**config.mk**
```make
export PLATFORM = ihp-sg13g2
export DESIGN_NAME = cmp_match_detector
export DESIGN_NICKNAME = d
export VERILOG_FILES = /design/src/rtl/cmp_match_detector.sv
export SDC_FILE = /design/constraint.sdc
export NUM_CORES = 1
export LEC_CHECK = 0
export BUFFER_PORTS_ARGS = -buffer_cell sg13g2_buf_2
export CORE_AREA = 20 20 83 86
export DETAILED_ROUTE_END_ITERATION = 6
export DIE_AREA = 0 0 103 106
export SYNTH_ARGS = -nofsm -noshare
export SYNTH_HDL_FRONTEND = slang
export SYNTH_SLANG_ARGS = --single-unit
```
**constraint.sdc**
```tcl
create_clock -name clk -period 1.8 [get_ports clk]
set_input_delay 0.18 -clock clk [delete_from_list [all_inputs] [get_ports clk]]
set_output_delay 0.18 -clock clk [all_outputs]
set_load 0.01 [all_outputs]
```
**src/rtl/cmp_match_detector.sv**
```systemverilog
// Compares the upstream counter value against a reference latched at arm time and
// counts matches. Optional macro CMP_SEQ_CHECK_EN adds a sticky increment-by-one check (seq_err).
module cmp_match_detector #(
    parameter int W      = 2,
    parameter int HOLD   = 1,
    parameter int TARGET = 4,
    parameter int CW     = 4
) (
    input  logic          clk,
    input  logic          rst_n,
    input  logic [W-1:0]  cnt_in,
    input  logic [W-1:0]  ref_val,
    input  logic          arm,
    input  logic          en,
    input  logic          clr,
    output logic          eq_o,
    output logic          gt_o,
    output logic          lt_o,
    output logic          match_pulse,
    output logic [CW-1:0] match_count,
    output logic          done,
    output logic          busy
`ifdef CMP_SEQ_CHECK_EN
   ,output logic          seq_err
`endif
);

    // state   | meaning
    // IDLE    | waiting for arm
    // ARMED   | counting consecutive equal samples toward a match
    // MATCHED | match recorded, waiting for the sample to leave ref_q
    // DONE    | TARGET matches seen, held until clr or reset
    typedef enum logic [1:0] {S_IDLE, S_ARMED, S_MATCHED, S_DONE} state_t;

    localparam int HW = $clog2(HOLD + 1);
    localparam logic [HW-1:0] HOLD_LAST  = HW'(HOLD - 1);
    localparam logic [CW-1:0] CNT_MAX    = '1;
    localparam logic [CW-1:0] TARGET_CNT = CW'(TARGET);

    state_t        state_q, state_d;
    logic [W-1:0]  ref_q, ref_d;
    logic [W-1:0]  samp_q, samp_d;
    logic [HW-1:0] hold_q, hold_d;
    logic [CW-1:0] count_q, count_d, count_inc;
    logic          eq_q, eq_d, gt_q, gt_d, lt_q, lt_d;
    logic          pulse_q, pulse_d, done_q, done_d, busy_q, busy_d;
    logic          samp_eq;

    // The FSM works on the registered sample, giving the two-edge match latency.
    assign samp_eq = (samp_q == ref_q);

    always_comb begin
        state_d   = state_q;
        ref_d     = ref_q;
        hold_d    = hold_q;
        count_d   = count_q;
        samp_d    = cnt_in;
        eq_d      = (cnt_in == ref_q);
        gt_d      = (cnt_in > ref_q);
        lt_d      = (cnt_in < ref_q);
        pulse_d   = 1'b0;
        count_inc = (count_q == CNT_MAX) ? count_q : count_q + 1'b1;
        if (clr) begin
            state_d = S_IDLE;
            hold_d  = '0;
            count_d = '0;
        end else if (en) begin
            case (state_q)
                S_IDLE: begin
                    if (arm) begin
                        ref_d   = ref_val;
                        hold_d  = '0;
                        count_d = '0;
                        state_d = S_ARMED;
                    end
                end
                S_ARMED: begin
                    if (samp_eq) begin
                        if (hold_q == HOLD_LAST) begin
                            pulse_d = 1'b1;
                            hold_d  = '0;
                            count_d = count_inc;
                            state_d = (count_inc == TARGET_CNT) ? S_DONE : S_MATCHED;
                        end else begin
                            hold_d = hold_q + 1'b1;
                        end
                    end else begin
                        hold_d = '0;
                    end
                end
                S_MATCHED: begin
                    if (!samp_eq) state_d = S_ARMED;
                end
                S_DONE:  state_d = S_DONE;
                default: state_d = S_IDLE;
            endcase
        end
        done_d = (state_d == S_DONE);
        busy_d = (state_d == S_ARMED) || (state_d == S_MATCHED);
    end

    always_ff @(posedge clk) begin
        if (!rst_n) begin
            state_q <= S_IDLE;
            ref_q   <= '0;
            samp_q  <= '0;
            hold_q  <= '0;
            count_q <= '0;
            eq_q    <= 1'b0;
            gt_q    <= 1'b0;
            lt_q    <= 1'b0;
            pulse_q <= 1'b0;
            done_q  <= 1'b0;
            busy_q  <= 1'b0;
        end else begin
            state_q <= state_d;
            ref_q   <= ref_d;
            samp_q  <= samp_d;
            hold_q  <= hold_d;
            count_q <= count_d;
            eq_q    <= eq_d;
            gt_q    <= gt_d;
            lt_q    <= lt_d;
            pulse_q <= pulse_d;
            done_q  <= done_d;
            busy_q  <= busy_d;
        end
    end

    assign eq_o        = eq_q;
    assign gt_o        = gt_q;
    assign lt_o        = lt_q;
    assign match_pulse = pulse_q;
    assign match_count = count_q;
    assign done        = done_q;
    assign busy        = busy_q;

`ifdef CMP_SEQ_CHECK_EN
    logic [W-1:0] prev_q, prev_d;
    logic         seq_vld_q, seq_vld_d, seq_err_q, seq_err_d;

    // The first sample after reset or clr only primes prev_q.
    always_comb begin
        prev_d    = cnt_in;
        seq_vld_d = 1'b1;
        seq_err_d = seq_err_q;
        if (clr) begin
            seq_vld_d = 1'b0;
            seq_err_d = 1'b0;
        end else if (seq_vld_q && (cnt_in != W'(prev_q + 1'b1))) begin
            seq_err_d = 1'b1;
        end
    end

    always_ff @(posedge clk) begin
        if (!rst_n) begin
            prev_q    <= '0;
            seq_vld_q <= 1'b0;
            seq_err_q <= 1'b0;
        end else begin
            prev_q    <= prev_d;
            seq_vld_q <= seq_vld_d;
            seq_err_q <= seq_err_d;
        end
    end

    assign seq_err = seq_err_q;
`endif

endmodule
```
==> flow_results.org, run 1 <==
** Placement
- Once placement completed, the tool counted placed cells totaling 125.
- After detailed placement, the total cell area comes to 0.001804 mm2.
- Count of port buffers added during placement :: 18
- Placer congestion estimate :: 0.4724
- Once detailed placement completed, the half-perimeter wirelength came to 2080 um.

** STA
- Hold Worst Slack :: 164.3 ps
- Pins over their fanout limit :: 0
- After layout, the worst path uses 57.49% of the clock period.
- Measured slew at the worst slew-check pin :: 250.2 ps
- In this run the tightest slew margin relative to its limit is 90.02%.
- Highest attainable clock frequency :: 966.3 MHz
- The total count of hold-check failures in the final report is 0.
- Subtracting the final worst setup slack from the clock period gives 1035 ps.
- Setup repair after global routing left no endpoint under its margin.
- Setup violations remaining at the end of the flow were counted as 0.
- Across the routed clock network, the largest skew measured is 9.556 ps.
- Pins Over Slew Limit :: 0
- Setup total negative slack on the finished layout was measured at 0 ps.

** GRT
- Gr ovfl total :: 0
- The via count of the first global-routing pass was 710.
- Global-route wire length before repair :: 4233 um
- GR Util All Layers :: 3.776%
- Maximum number of pins on one net before global-route repair :: 9
- The number of antenna violations at the first check in global routing came to 0.

** Logic synthesis
- Counting distinct cell types in the post-synthesis netlist gives 24.
- Counting flops and latches in the post-synthesis netlist gives 16.
- Sequential cell area fraction in the yosys report :: 51.19%
- Among all flip-flop cells after synthesis, the most frequent one is sg13g2_dfrbpq_1.
- Avg Inst Size Synth :: 16.65 um2
- Synthesis produced a netlist whose cell count is 92.
- Synth warnings :: 1
- Post-Syn Area :: 0.001531 mm2

** Clock network
- Clock tree root buffer cell :: sg13g2_buf_2
- Post-cts sizing count :: 0
- Num Clock Sinks :: 16
- Total CTS buffers :: 5
- CTS max path bufs :: 2
- Buffers inserted to repair hold after CTS numbered 0.
- Clock tree from TritonCTS :: built
- Clock insertion delay at the later pin of the skew report :: 190 ps
- Buffer count from post-CTS setup fixing :: 0
- Number of levels the H-tree was split into :: 2
- After clock tree synthesis, the clock-pin slew on the worst setup and hold paths is 60 ps.

** Critical path
- The critical path contains buffers and inverters numbering 0 combined.
- Crit path max-delay cell type :: sg13g2_nand3b_1
- Required time of the critical path :: 1850 ps
- The most critical setup path has its endpoint at match_count[2]$_SDFFE_PP0P_.
- Biggest fanout along the worst timing path :: 8
- The startpoint identified for the worst register-to-register timing path is state_q[1]$_SDFF_PN0_.
- The endpoint identified for the worst register-to-register timing path is match_count[2]$_SDFFE_PP0P_.
- STA classifies the critical path startpoint as a flop.
- Launch point of the worst path :: state_q[1]$_SDFF_PN0_
- Walking the worst path, the cells encountered are nand3b_1 > nor3_2 > a22oi_1 > a221oi_1.
- In this design, the stage delay of the slowest critical-path cell is 280 ps.
- Worst Setup Path Type :: flop to flop
- On the critical path the largest part of the delay comes from simple AND/OR/NAND/NOR gates.
- Path length in cells of the critical path :: 4
- Logic depth of the worst register-to-register path :: 4
- R2R Setup Slk :: 770 ps
- The worst setup path is captured at a flop.
- Worst EP arrival :: 1090 ps

** Die
- Tapcells inserted :: 0
- Total die area :: 0.01092 mm2
- From left edge to right edge, the die measures 103 um.
- Overall die height :: 106 um
- After floorplanning, the core was divided into 16 placement rows.
- Initial cell density of the core :: 40.58%
- In this run the count of I/O pins placed on the die edge is 19.
- Floorplan core area :: 0.003774 mm2

** Hold path
- Hold-critical path depth :: 2
- The worst hold path belongs to the class input port to flop.
- The worst hold path begins at cnt_in[0].

** Outcome
- Outcome :: complete, no violations

** Layout
- N_diodes :: 0
- Layout cell share with drive strength beyond 1 :: 20.00%
- Compared with the post-synthesis result, the final layout area differs by 20.73%.
- Post-route cell area :: 0.001849 mm2
- After the flow finishes, the layout carries non-filler instances totaling 130.
- Once layout is complete, the utilization of the core stands at 48.99%.
- After the last flow step, the layout net total stands at 141.

** Drt
- After detailed routing, the Metal3 layer carries 1151 um of wire.
- Before antenna repair, the detailed router went through 4 iterations.
- Signal routing reaches up to Metal4.
- Post-detailed-route wirelength per cell :: 20.50 um
- Wire length the detailed router placed on Metal2 :: 1419 um
- Summed over all layers, the routed wires come to 2665 um.
- For this run, design rule violations remaining after detail routing come to 0.
- Number of DRC violations after detailed-routing iteration 0 :: 60
- Detailed-route via count :: 728
- The detail route stage leaves a number of antenna-violating nets equal to 0.
- The routed design uses 94 um of Metal4 wire.
- Via density :: 5.600

** Power and ir drop
- Share of power burned in registers :: 72.9%
- The share of total power dissipated in the clock network is 20.0%.
- Peak ir drop on the vdd network :: 2404 uV
- The analysis attributes to cell leakage a power of 122.5 nW.
- Combinational logic is responsible for 7.1% of the overall power.
- In this run the power density over the cells is 364.7 mW/mm2.
- Cell internal power was estimated by the tool at 0.5635 mW.
- Switching component of the power :: 0.1107 mW
- Switching share of total power :: 16.42%

** Flow run
- Total of max-cap violations :: 0
## per-layer routing
metal	up-vias	track usage, %
Metal4	0	0.09195
Metal1	392	-
Metal5	-	0
Metal2	316	9.747
Metal3	20	5.859
## cells in the mapped netlist, types with 2 or more instances
cell              n  area (um2)
sg13g2_a21o_1     2       25.40
sg13g2_nor2_1     6       43.55
sg13g2_a21oi_1    6       54.43
sg13g2_inv_1      6       32.66
sg13g2_xor2_1     2       29.03
sg13g2_and2_1    10       90.72
sg13g2_nand2_1    5       36.29
sg13g2_nor3_1     4       36.29
sg13g2_a221oi_1   4       58.06
sg13g2_mux2_1     2       36.29
sg13g2_nor4_1     2       21.77
sg13g2_nor2b_1    4       36.29
sg13g2_nand2b_1   5       45.36
sg13g2_o21ai_1    9       81.65
sg13g2_dfrbpq_1  16       783.8
## flip-flops by register name (all words and copies together), names as in the netlist
signal       cells
gt_o             1
match_count      4
state_q          2
ref_q            2
done             1
busy             1
match_pulse      1
samp_q           2
lt_o             1
eq_o             1
## stage by stage
stage	worst slack, ps	power [mW]
after floorplan	914.1	0.5275
after global placement	795.0	0.5456
after detailed placement	783.8	0.5461
after CTS	785.7	0.6813
after global routing	698.9	0.7024
final	765.2	0.6744
## cell usage in the layout, fill, tap and decap left out, types with 2 or more instances in the layout
| cell type | synthesis | routed |
|---|---|---|
| sg13g2_a221oi_1 | 4 | 4 |
| sg13g2_nor2b_1 | 4 | 4 |
| sg13g2_mux2_1 | 2 | 2 |
| sg13g2_tiehi | 1 | 16 |
| sg13g2_a21o_1 | 2 | 2 |
| sg13g2_o21ai_1 | 9 | 9 |
| sg13g2_nor3_1 | 4 | 4 |
| sg13g2_nand2_1 | 5 | 5 |
| sg13g2_nor2_1 | 6 | 6 |
| sg13g2_dfrbpq_1 | 16 | 16 |
| sg13g2_and2_1 | 10 | 10 |
| sg13g2_a21oi_1 | 6 | 6 |
| sg13g2_nor4_1 | 2 | 2 |
| sg13g2_nand2b_1 | 5 | 5 |
| sg13g2_inv_1 | 6 | 6 |
| sg13g2_xor2_1 | 2 | 2 |
| sg13g2_buf_2 | 0 | 23 |
## final cells by class
class	instances	area (um2)
fillers	244	1925
multi-input cells	69	707.6
repair buffers	18	163.3
flip-flops and latches	16	783.8
clock buffers	5	45.36
tie cells	16	116.1
inverters	6	32.66
## power groups by stage
stage | logic, mW | registers, mW | clock network [mW]
finish | 0.0480 | 0.492 | 0.135
CTS | 0.0474 | 0.491 | 0.143
global route | 0.0527 | 0.491 | 0.159
floorplan | 0.0284 | 0.499 | 0
detailed placement | 0.0471 | 0.499 | 0
global placement | 0.0468 | 0.499 | 0
## worst min-delay path by stage
| stage | end |
|---|---|
| final | samp_q[0]$_SDFF_PN0_ |
| after global routing | samp_q[0]$_SDFF_PN0_ |
| after CTS | samp_q[0]$_SDFF_PN0_ |
| after detailed placement | match_count[3]$_SDFFE_PP0P_ |
| after global placement | match_count[3]$_SDFFE_PP0P_ |
| after floorplan | gt_o$_SDFF_PN0_ |
## kinds of logic (layout without fill, tap and decap cells)
logic type      Yosys count  count (layout)  synth area share [%]
simple gates             41              41                 24.65
flops                    16              16                 51.19
compound gates           22              22                 15.05
other cells               1              16                0.4739
buf+inv                   6              29                 2.133
mux                       3               3                 3.673
xor+xnor                  3               3                 2.844
## worst register-to-register path, stage by stage (launching register included)
cell and delay (ps):
sg13g2_dfrbpq_1 240, sg13g2_nand3b_1 280, sg13g2_nor3_2 120, sg13g2_a22oi_1 110, sg13g2_a221oi_1 160
(Power assumes the default switching activity.)
==> run 2: changes to the inputs <==
- clock period: 1.8 -> 1.01 ns (I/O delays scaled with it)
==> run 2 against run 1 <==
Against the previous run: wire length grew 3.5%; clock power grew 77%; worst hold slack lost 76 ps; highest routed layer unchanged.
==> flow_results.org, run 2 (synthesized netlist as in run 1, its figures left out) <==
** Drt
- Final wirelength :: 2759 um (+3.5%)
- Number of optimization iterations in the first detailed-route pass :: 4 (unchanged)
- Post-detailed-route wirelength per cell :: 19.71 um (-3.9%)
- Wire length the detailed router placed on Metal2 :: 1538 um (+8.4%)
- Detailed-route via count :: 751 (+3.2%)
- The routed via count divided by cell count is 5.364 (-4.2%).
- DRC violation count after routing :: 0 (unchanged)
- The Metal3 wire length is 1181 um (+2.6%).
- Antenna-violating nets left :: 0 (unchanged)
- The first-iteration detailed-routing DRC count came to 65 (+8.3%).
- The Metal4 wire length is 38 um (-60%).

** Clock network
- Num Clock Sinks :: 16 (unchanged)
- Total CTS buffers :: 5 (unchanged)
- The largest buffer count on any clock path is 2 (unchanged).
- The root buffer cell chosen for the clock tree is sg13g2_buf_2.
- The register clock-pin slew on the reported worst setup and hold paths is 50 ps (about the same).
- Clock tree from TritonCTS :: built
- Clock insertion delay at the later pin of the skew report :: 180 ps (about the same)
- The number of H-tree levels came to 2 (unchanged).

** Placement
- HPWL Detailed :: 2185 um (+5.0%)
- The number of I/O port buffers is 18 (unchanged).
- Cell area after placement :: 0.001862 mm2 (+3.2%)
- The final weighted congestion in routability-driven placement was 0.4729 (+0.11%).

** STA
- Setup repair after global routing left no endpoint under its margin.
- The normalized max-slew margin was 90.27% (+0.25 points).
- The number of max-fanout violations in the final report was 0 (unchanged).
- Measured slew at the worst slew-check pin :: 244.0 ps (-6.178 ps)
- Tcrit/Tclk final :: 92.44% (+35 points)
- The shortest period the worst path allows came to 933.7 ps (-101.2 ps).
- Sum of negative setup slack :: 0 ps (unchanged)
- The total count of hold-check failures in the final report came to 0 (unchanged).
- Highest attainable clock frequency :: 1071 MHz (+11%)
- Pins Over Slew Limit :: 0 (unchanged)
- Final count of negative-setup-slack endpoints :: 0 (unchanged)
- Clock skew :: 7.965 ps (-1.591 ps)

** Power and ir drop
- The total power per unit cell area is 628.8 mW/mm2 (+72%).
- Peak ir drop on the vdd network :: 3319 uV (+38%)
- Static power due to leakage :: 122.1 nW (-0.34%)

** GRT
- Gr ovfl total :: 0 (unchanged)
- The global-route wire length before repair came to 4276 um (+1.0%).
- GR Util All Layers :: 3.786% (+0.0096 points)
- Maximum number of pins on one net before global-route repair :: 9 (unchanged)
- The number of antenna violations at the first check in global routing came to 0 (unchanged).
- The via count of the first global-routing pass is 725 (+2.1%).

** Die
- Floorplan core area :: 0.003774 mm2 (unchanged)
- The horizontal extent of the die came to 103 um (unchanged).
- The number of well taps is 0 (unchanged).
- The vertical extent of the die is 106 um (unchanged).
- Initial cell density of the core :: 40.58% (unchanged)
- Total die area :: 0.01092 mm2 (unchanged)
- Ports placed on the boundary :: 19 (unchanged)
- The placement row count was 16 (unchanged).

** Critical path
- The required arrival time at the worst endpoint came to 1090 ps (-760 ps).
- Critical register-to-register path startpoint :: state_q[0]$_SDFF_PN0_
- The worst-case reg-to-reg path depth was 4 (unchanged).
- The signal arrival time at the worst endpoint was 1010 ps (-80 ps).
- Worst Setup End Kind :: flop
- R2R Setup Slk :: 80 ps (-690 ps)
- Endpoint of the lowest-slack register-to-register path :: ref_q[0]$_SDFFE_PN0P_
- Worst Setup Path Type :: flop to flop
- Biggest fanout along the worst timing path :: 4 (-4)
- Critical Path Source Type :: flop

** Hold path
- Worst min path class :: input port to flop
- The cell depth of the worst min-delay path is 2 (unchanged).
- In this run the most critical hold path is launched from cnt_in[0].
- Hold Crit Endpoint :: samp_q[0]$_SDFF_PN0_

** Layout
- N_diodes :: 0 (unchanged)
- The final instance area came to 0.001923 mm2 (+4.0%).
- The number of flip-flops under the largest register name was 4 (unchanged).
- The number of nets in the layout is 151 (+7.1%).
- The share of post-route cells with drive strength above 1 is 19.29% (-0.71 points).
- Leading cell type in the layout, fill and taps excluded :: sg13g2_buf_2
- The area growth from synthesis to layout is 25.59%.
- Leading cell types in the layout, fill and taps excluded :: sg13g2_buf_2 (24), sg13g2_dfrbpq_1 (16), sg13g2_tiehi (16)

** Outcome
- Outcome :: complete, no violations

** Flow run
- Total of max-cap violations :: 0 (unchanged)
## run 2: layer usage
metal	global-route usage [%]	share of wire, %	vias to the layer above
Metal2	10.02	56	329
Metal5	0	0	-
Metal1	-	-	414
Metal4	0	1.4	0
Metal3	5.760	43	8
## run 2: worst max-delay path by stage
stage	start	end	slack [ps]	depth (start not counted)
final	state_q[0]$_SDFF_PN0_	ref_q[0]$_SDFFE_PN0P_	80	4
after global routing	state_q[0]$_SDFF_PN0_	match_count[3]$_SDFFE_PP0P_	2	5
after CTS	state_q[0]$_SDFF_PN0_	ref_q[1]$_SDFFE_PN0P_	60	4
after floorplan	state_q[1]$_SDFF_PN0_	match_count[2]$_SDFFE_PP0P_	120	4
after global placement	state_q[0]$_SDFF_PN0_	ref_q[1]$_SDFFE_PN0P_	80	4
after detailed placement	state_q[0]$_SDFF_PN0_	ref_q[1]$_SDFFE_PN0P_	80	4
## run 2: cell type report
class                   count  area (um2)
inverters                   6       32.66
multi-input cells          69       707.6
tie cells                  16       116.1
clock buffers               5       45.36
repair buffers             28       237.7
flip-flops and latches     16       783.8
fillers                   232        1851
## run 2: what timing repair did
action / CTS / global route
hold buffers: 0 / 0
resized for setup: 0 / 1
endpoints found under the hold margin: 0 / 0
setup buffers: 0 / 2
endpoints found under the setup margin: 0 / 1
## run 2: critical path, stage by stage, from the launching register on
cell	delay [ps]
sg13g2_dfrbpq_1	210
sg13g2_nand2b_1	140
sg13g2_nor3_1	200
sg13g2_mux2_1	210
sg13g2_and2_1	80
## run 2: metrics by stage
step | std cells | util, % | hold WS, ps | power (mW) | setup slack (ps)
after floorplan | 107 | - | 187.5 | 0.9401 | 124.1
after global routing | 140 | 50.96 | 74.90 | 1.252 | 1.847
after CTS | 138 | 50.53 | 80.09 | 1.213 | 62.73
final | 140 | 50.96 | 88.24 | 1.209 | 76.32
after detailed placement | 133 | 49.33 | 280.9 | 0.9773 | 78.85
after global placement | 133 | 49.33 | 279.5 | 0.9760 | 82.35
## run 2: power by group
part	total (mW)	switching [mW]	internal [mW]
clock	0.239	0.141	0.0980
sequential	0.874	0.00370	0.870
combinational	0.0961	0.0548	0.0412
==> run 3: changes to the inputs <==
- ABC_AREA: unset -> 1
- ABC_CLOCK_PERIOD_IN_PS: unset -> 1010
==> run 3 against run 2 <==
Against the previous run: combinational power up 6%; synthesized cell count rose by 6.5%; critical path depth up 3; register-to-register slack got worse by 40 ps; utilization shrank 2.4 points; global-route usage shrank 0.24 points; critical path type unchanged; critical endpoint is now match_count[1]$_SDFFE_PP0P_.
==> flow_results.org, run 3 <==
** GRT
- GR Util All Layers :: 3.545% (-0.24 points)
- The pin count of the biggest net entering global routing came to 8 (-1).
- The number of antenna violations at the first check in global routing was 0 (unchanged).
- The global-route wire length before repair came to 4046 um (-5.4%).
- The total congestion overflow is 0 (unchanged).
- Vias in the first global route :: 675 (-6.9%)

** Critical path
- The required arrival time at the worst endpoint came to 1070 ps (-20 ps).
- Critical Path Source Type :: flop
- Worst EP arrival :: 1040 ps (+30 ps)
- Worst Setup End Kind :: flop
- Worst Setup Path Type :: flop to flop
- Biggest fanout along the worst timing path :: 6 (+2)

** Power and ir drop
- Switching share of total power :: 15.90% (-0.62 points)
- Share of power burned in registers :: 73.1% (+0.8 points)
- Proportion of power drawn by combinational gates :: 8.4% (+0.5 points)
- The net switching power came to 0.1929 mW (-3.4%).
- The cell-internal power is 1.020 mW (+1.1%).
- The part of the total power dissipated in the clock network was 18.5% (-1.3 points).
- PwrDens :: 661.4 mW/mm2 (+5.2%)
- Static power due to leakage :: 124.5 nW (+1.9%)
- Peak ir drop on the vdd network :: 3622 uV (+9.1%)

** STA
- Relative slew slack :: 93.50% (+3.2 points)
- Final count of negative-setup-slack endpoints :: 0 (unchanged)
- Post-route worst setup slack :: 31.79 ps (-44.53 ps)
- Pins Over Slew Limit :: 0 (unchanged)
- Tcrit/Tclk final :: 96.85% (+4.4 points)
- Pins over their fanout limit :: 0 (unchanged)
- Final critical delay including setup and external delays :: 978.2 ps (+44.53 ps)
- Setup repair after global routing could not meet its margin everywhere.
- The worst-case clock skew came to 4.138 ps (-3.826 ps).
- The total count of hold-check failures in the final report came to 0 (unchanged).
- Measured slew at the worst slew-check pin :: 162.9 ps (-81.14 ps)
- The fmax came to 1022 MHz (-4.6%).

** Clock network
- In this run the clock root is driven by a sg13g2_buf_2.
- The number of H-tree levels came to 2 (unchanged).
- The total CTS buffers came to 5 (unchanged).
- The total number of clock tree sinks was 16 (unchanged).
- Clock tree from TritonCTS :: built
- The largest buffer count on any clock path is 2 (unchanged).
- Hold-fix buffers, CTS :: 0 (unchanged)
- Clock input transition at the sequential cells of the worst setup and hold paths :: 50 ps (about the same)
- The clock latency reported for the late side of the worst-skew pair came to 180 ps (about the same).

** Die
- The placement row count came to 16 (unchanged).
- The number of well taps was 0 (unchanged).
- The initial core utilization is 38.51% (-2.1 points).
- The number of top-level pins was 19 (unchanged).
- The vertical extent of the die is 106 um (unchanged).
- The placeable core area came to 0.003774 mm2 (unchanged).
- The horizontal extent of the die is 103 um (unchanged).
- The die area came to 0.01092 mm2 (unchanged).

** Layout
- N_diodes :: 0 (unchanged)
- Layout cell share with drive strength beyond 1 :: 23.78% (+4.5 points)
- Share of the core filled with cells :: 48.61% (-2.4 points)
- Leading cell types in the layout, fill and taps excluded :: sg13g2_buf_2 (23), sg13g2_nand2_1 (17), sg13g2_tiehi (16)
- From synthesis to final layout, the design area changed by 26.22%.
- Max reg flops :: 4 (unchanged)
- Leading cell type in the layout, fill and taps excluded :: sg13g2_buf_2
- Filler cells :: 245 (+5.6%)
- The number of nets in the layout is 154 (+2.0%).

** Drt
- The detailed-route via count was 679 (-9.6%).
- Number of optimization iterations in the first detailed-route pass :: 4 (unchanged)
- Post-detailed-route wirelength per cell :: 17.34 um (-12%)
- Via density :: 4.748 (-11%)
- Antenna-violating nets left :: 0 (unchanged)
- The first-iteration detailed-routing DRC count came to 24 (-63%).
- The total DRC errors in the routed layout is 0 (unchanged).
- The total wirelength of the detailed-routed design came to 2479 um (-10%).

** Logic synthesis
- The most used flip-flop cell after synthesis is sg13g2_dfrbpq_1.
- Most common cell in the netlist :: sg13g2_nand2_1
- After synthesis, the cell types taking the most area are sg13g2_dfrbpq_1 (54%), sg13g2_nand2_1 (9.0%), sg13g2_nor2_1 (6.5%).
- Fraction of post-synthesis cell area in the top cell type by area :: 53.94% (+2.7 points)
- The number of storage elements in the synthesis netlist came to 16 (unchanged).
- Post-synth top cells :: sg13g2_nand2_1 (18), sg13g2_dfrbpq_1 (16), sg13g2_inv_1 (15), sg13g2_nor2_1 (13), sg13g2_a21oi_1 (7)
- The post-synthesis instance area is 0.001453 mm2 (-5.1%).
- Synth warnings :: 1 (unchanged)
- The number of cells produced by synthesis came to 98 (+6.5%).
- Yosys top cell by area :: sg13g2_dfrbpq_1
- Sequential cell area fraction in the yosys report :: 53.94% (+2.7 points)
- The average instance area after synthesis was 14.83 um2 (-11%).
- Number of different library cells in the post-synthesis netlist :: 18 (-25%)

** Hold path
- In this run the worst hold path is classified as input port to flop.

** Flow run
- Total of max-cap violations :: 0 (unchanged)

** Placement
- The worst setup slack before clock tree synthesis was 15.38 ps (-63.47 ps).
- HPWL Detailed :: 1996 um (-8.7%)
- Count of port buffers added during placement :: 18 (unchanged)
- The final weighted congestion in routability-driven placement was 0.4958 (+4.8%).

** Outcome
- Outcome :: complete, no violations
==> run 3: cell types whose count changed after synthesis, moves of 3 or more <==
cell,before,now
sg13g2_and2_1,10,1
sg13g2_nand2b_1,5,2
sg13g2_nor3_1,4,0
sg13g2_inv_1,6,15
sg13g2_nor2_1,6,13
sg13g2_a221oi_1,4,0
sg13g2_nand3_1,0,6
sg13g2_nand2_1,5,18
sg13g2_o21ai_1,9,6
==> run 3: critical path, cell delays in order, from the launching register on <==
cell	delay, ps
sg13g2_dfrbpq_2	210
sg13g2_xnor2_1	120
sg13g2_and2_1	130
sg13g2_nand3_1	110
sg13g2_nand2_2	100
sg13g2_buf_1	90
sg13g2_o21ai_1	50
sg13g2_nor2_1	50
==> run 3: cells by family (layout without fill, tap and decap cells) <==
family	Yosys count	in the layout	share of synthesized area, %
DFF	16	16	53.94
and+or+nand+nor	48	48	27.34
buffers and inverters	15	45	5.618
other	1	16	0.4994
xor gates and xnor gates	2	2	1.998
AOI/OAI and AO/OA	16	16	10.61
==> run 3: layer usage <==
layer	wire length [um]	part of all wire (%)	global-route usage, %
Metal4	83	3.3	0
Metal3	991	40	5.234
Metal5	0	0	0
Metal2	1404	57	9.609
==> run 3: path summary, 6_finish.rpt <==
kind         depth (start not counted)  slack (ps)                          end                        start
min reg2reg                          2         320  match_count[2]$_SDFFE_PP0P_  match_count[2]$_SDFFE_PP0P_
max reg2reg                          7          30  match_count[1]$_SDFFE_PP0P_        ref_q[0]$_SDFFE_PN0P_
min                                  3          80        ref_q[0]$_SDFFE_PN0P_                   ref_val[0]
max                                  7          30  match_count[1]$_SDFFE_PP0P_        ref_q[0]$_SDFFE_PN0P_
==> run 3: stage by stage <==
stage / setup TNS [ps] / cells / area (um2) / total power, mW / hold WS, ps
floorplan: 0 / 113 / 1562 / 0.9568 / 180.4
finish: 0 / 143 / 1834 / 1.213 / 79.22
detailed placement: 0 / 134 / 1747 / 0.9945 / 265.2
global placement: 0 / 134 / 1747 / 0.9921 / 264.4
CTS: 0 / 139 / 1793 / 1.216 / 69.80
global route: -128.0 / 143 / 1834 / 1.261 / 61.19
==> run 3: layout make-up <==
cell class / instances / area [um2] / share of cell area [%]
Tie cell: 16 / 116.1 / 6.330
Timing Repair Buffer: 25 / 214.1 / 11.67
Inverter: 15 / 83.46 / 4.550
Multi-Input combinational cell: 66 / 587.9 / 32.05
Clock buffer: 5 / 45.36 / 2.473
Sequential cell: 16 / 787.5 / 42.93
==> run 3: what timing repair did <==
item	4_1_cts	5_1_grt
setup endpoints to repair	0	8
setup buffers	0	4
gates resized for setup	0	5
==> run 3: power by group through the flow <==
stage               Clock, mW  Sequential (mW)  Combinational [mW]
floorplan                   0            0.900              0.0570
global placement            0            0.897              0.0952
detailed placement          0            0.897              0.0971
CTS                     0.233            0.886              0.0974
global route            0.258            0.886               0.117
finish                  0.224            0.887               0.102
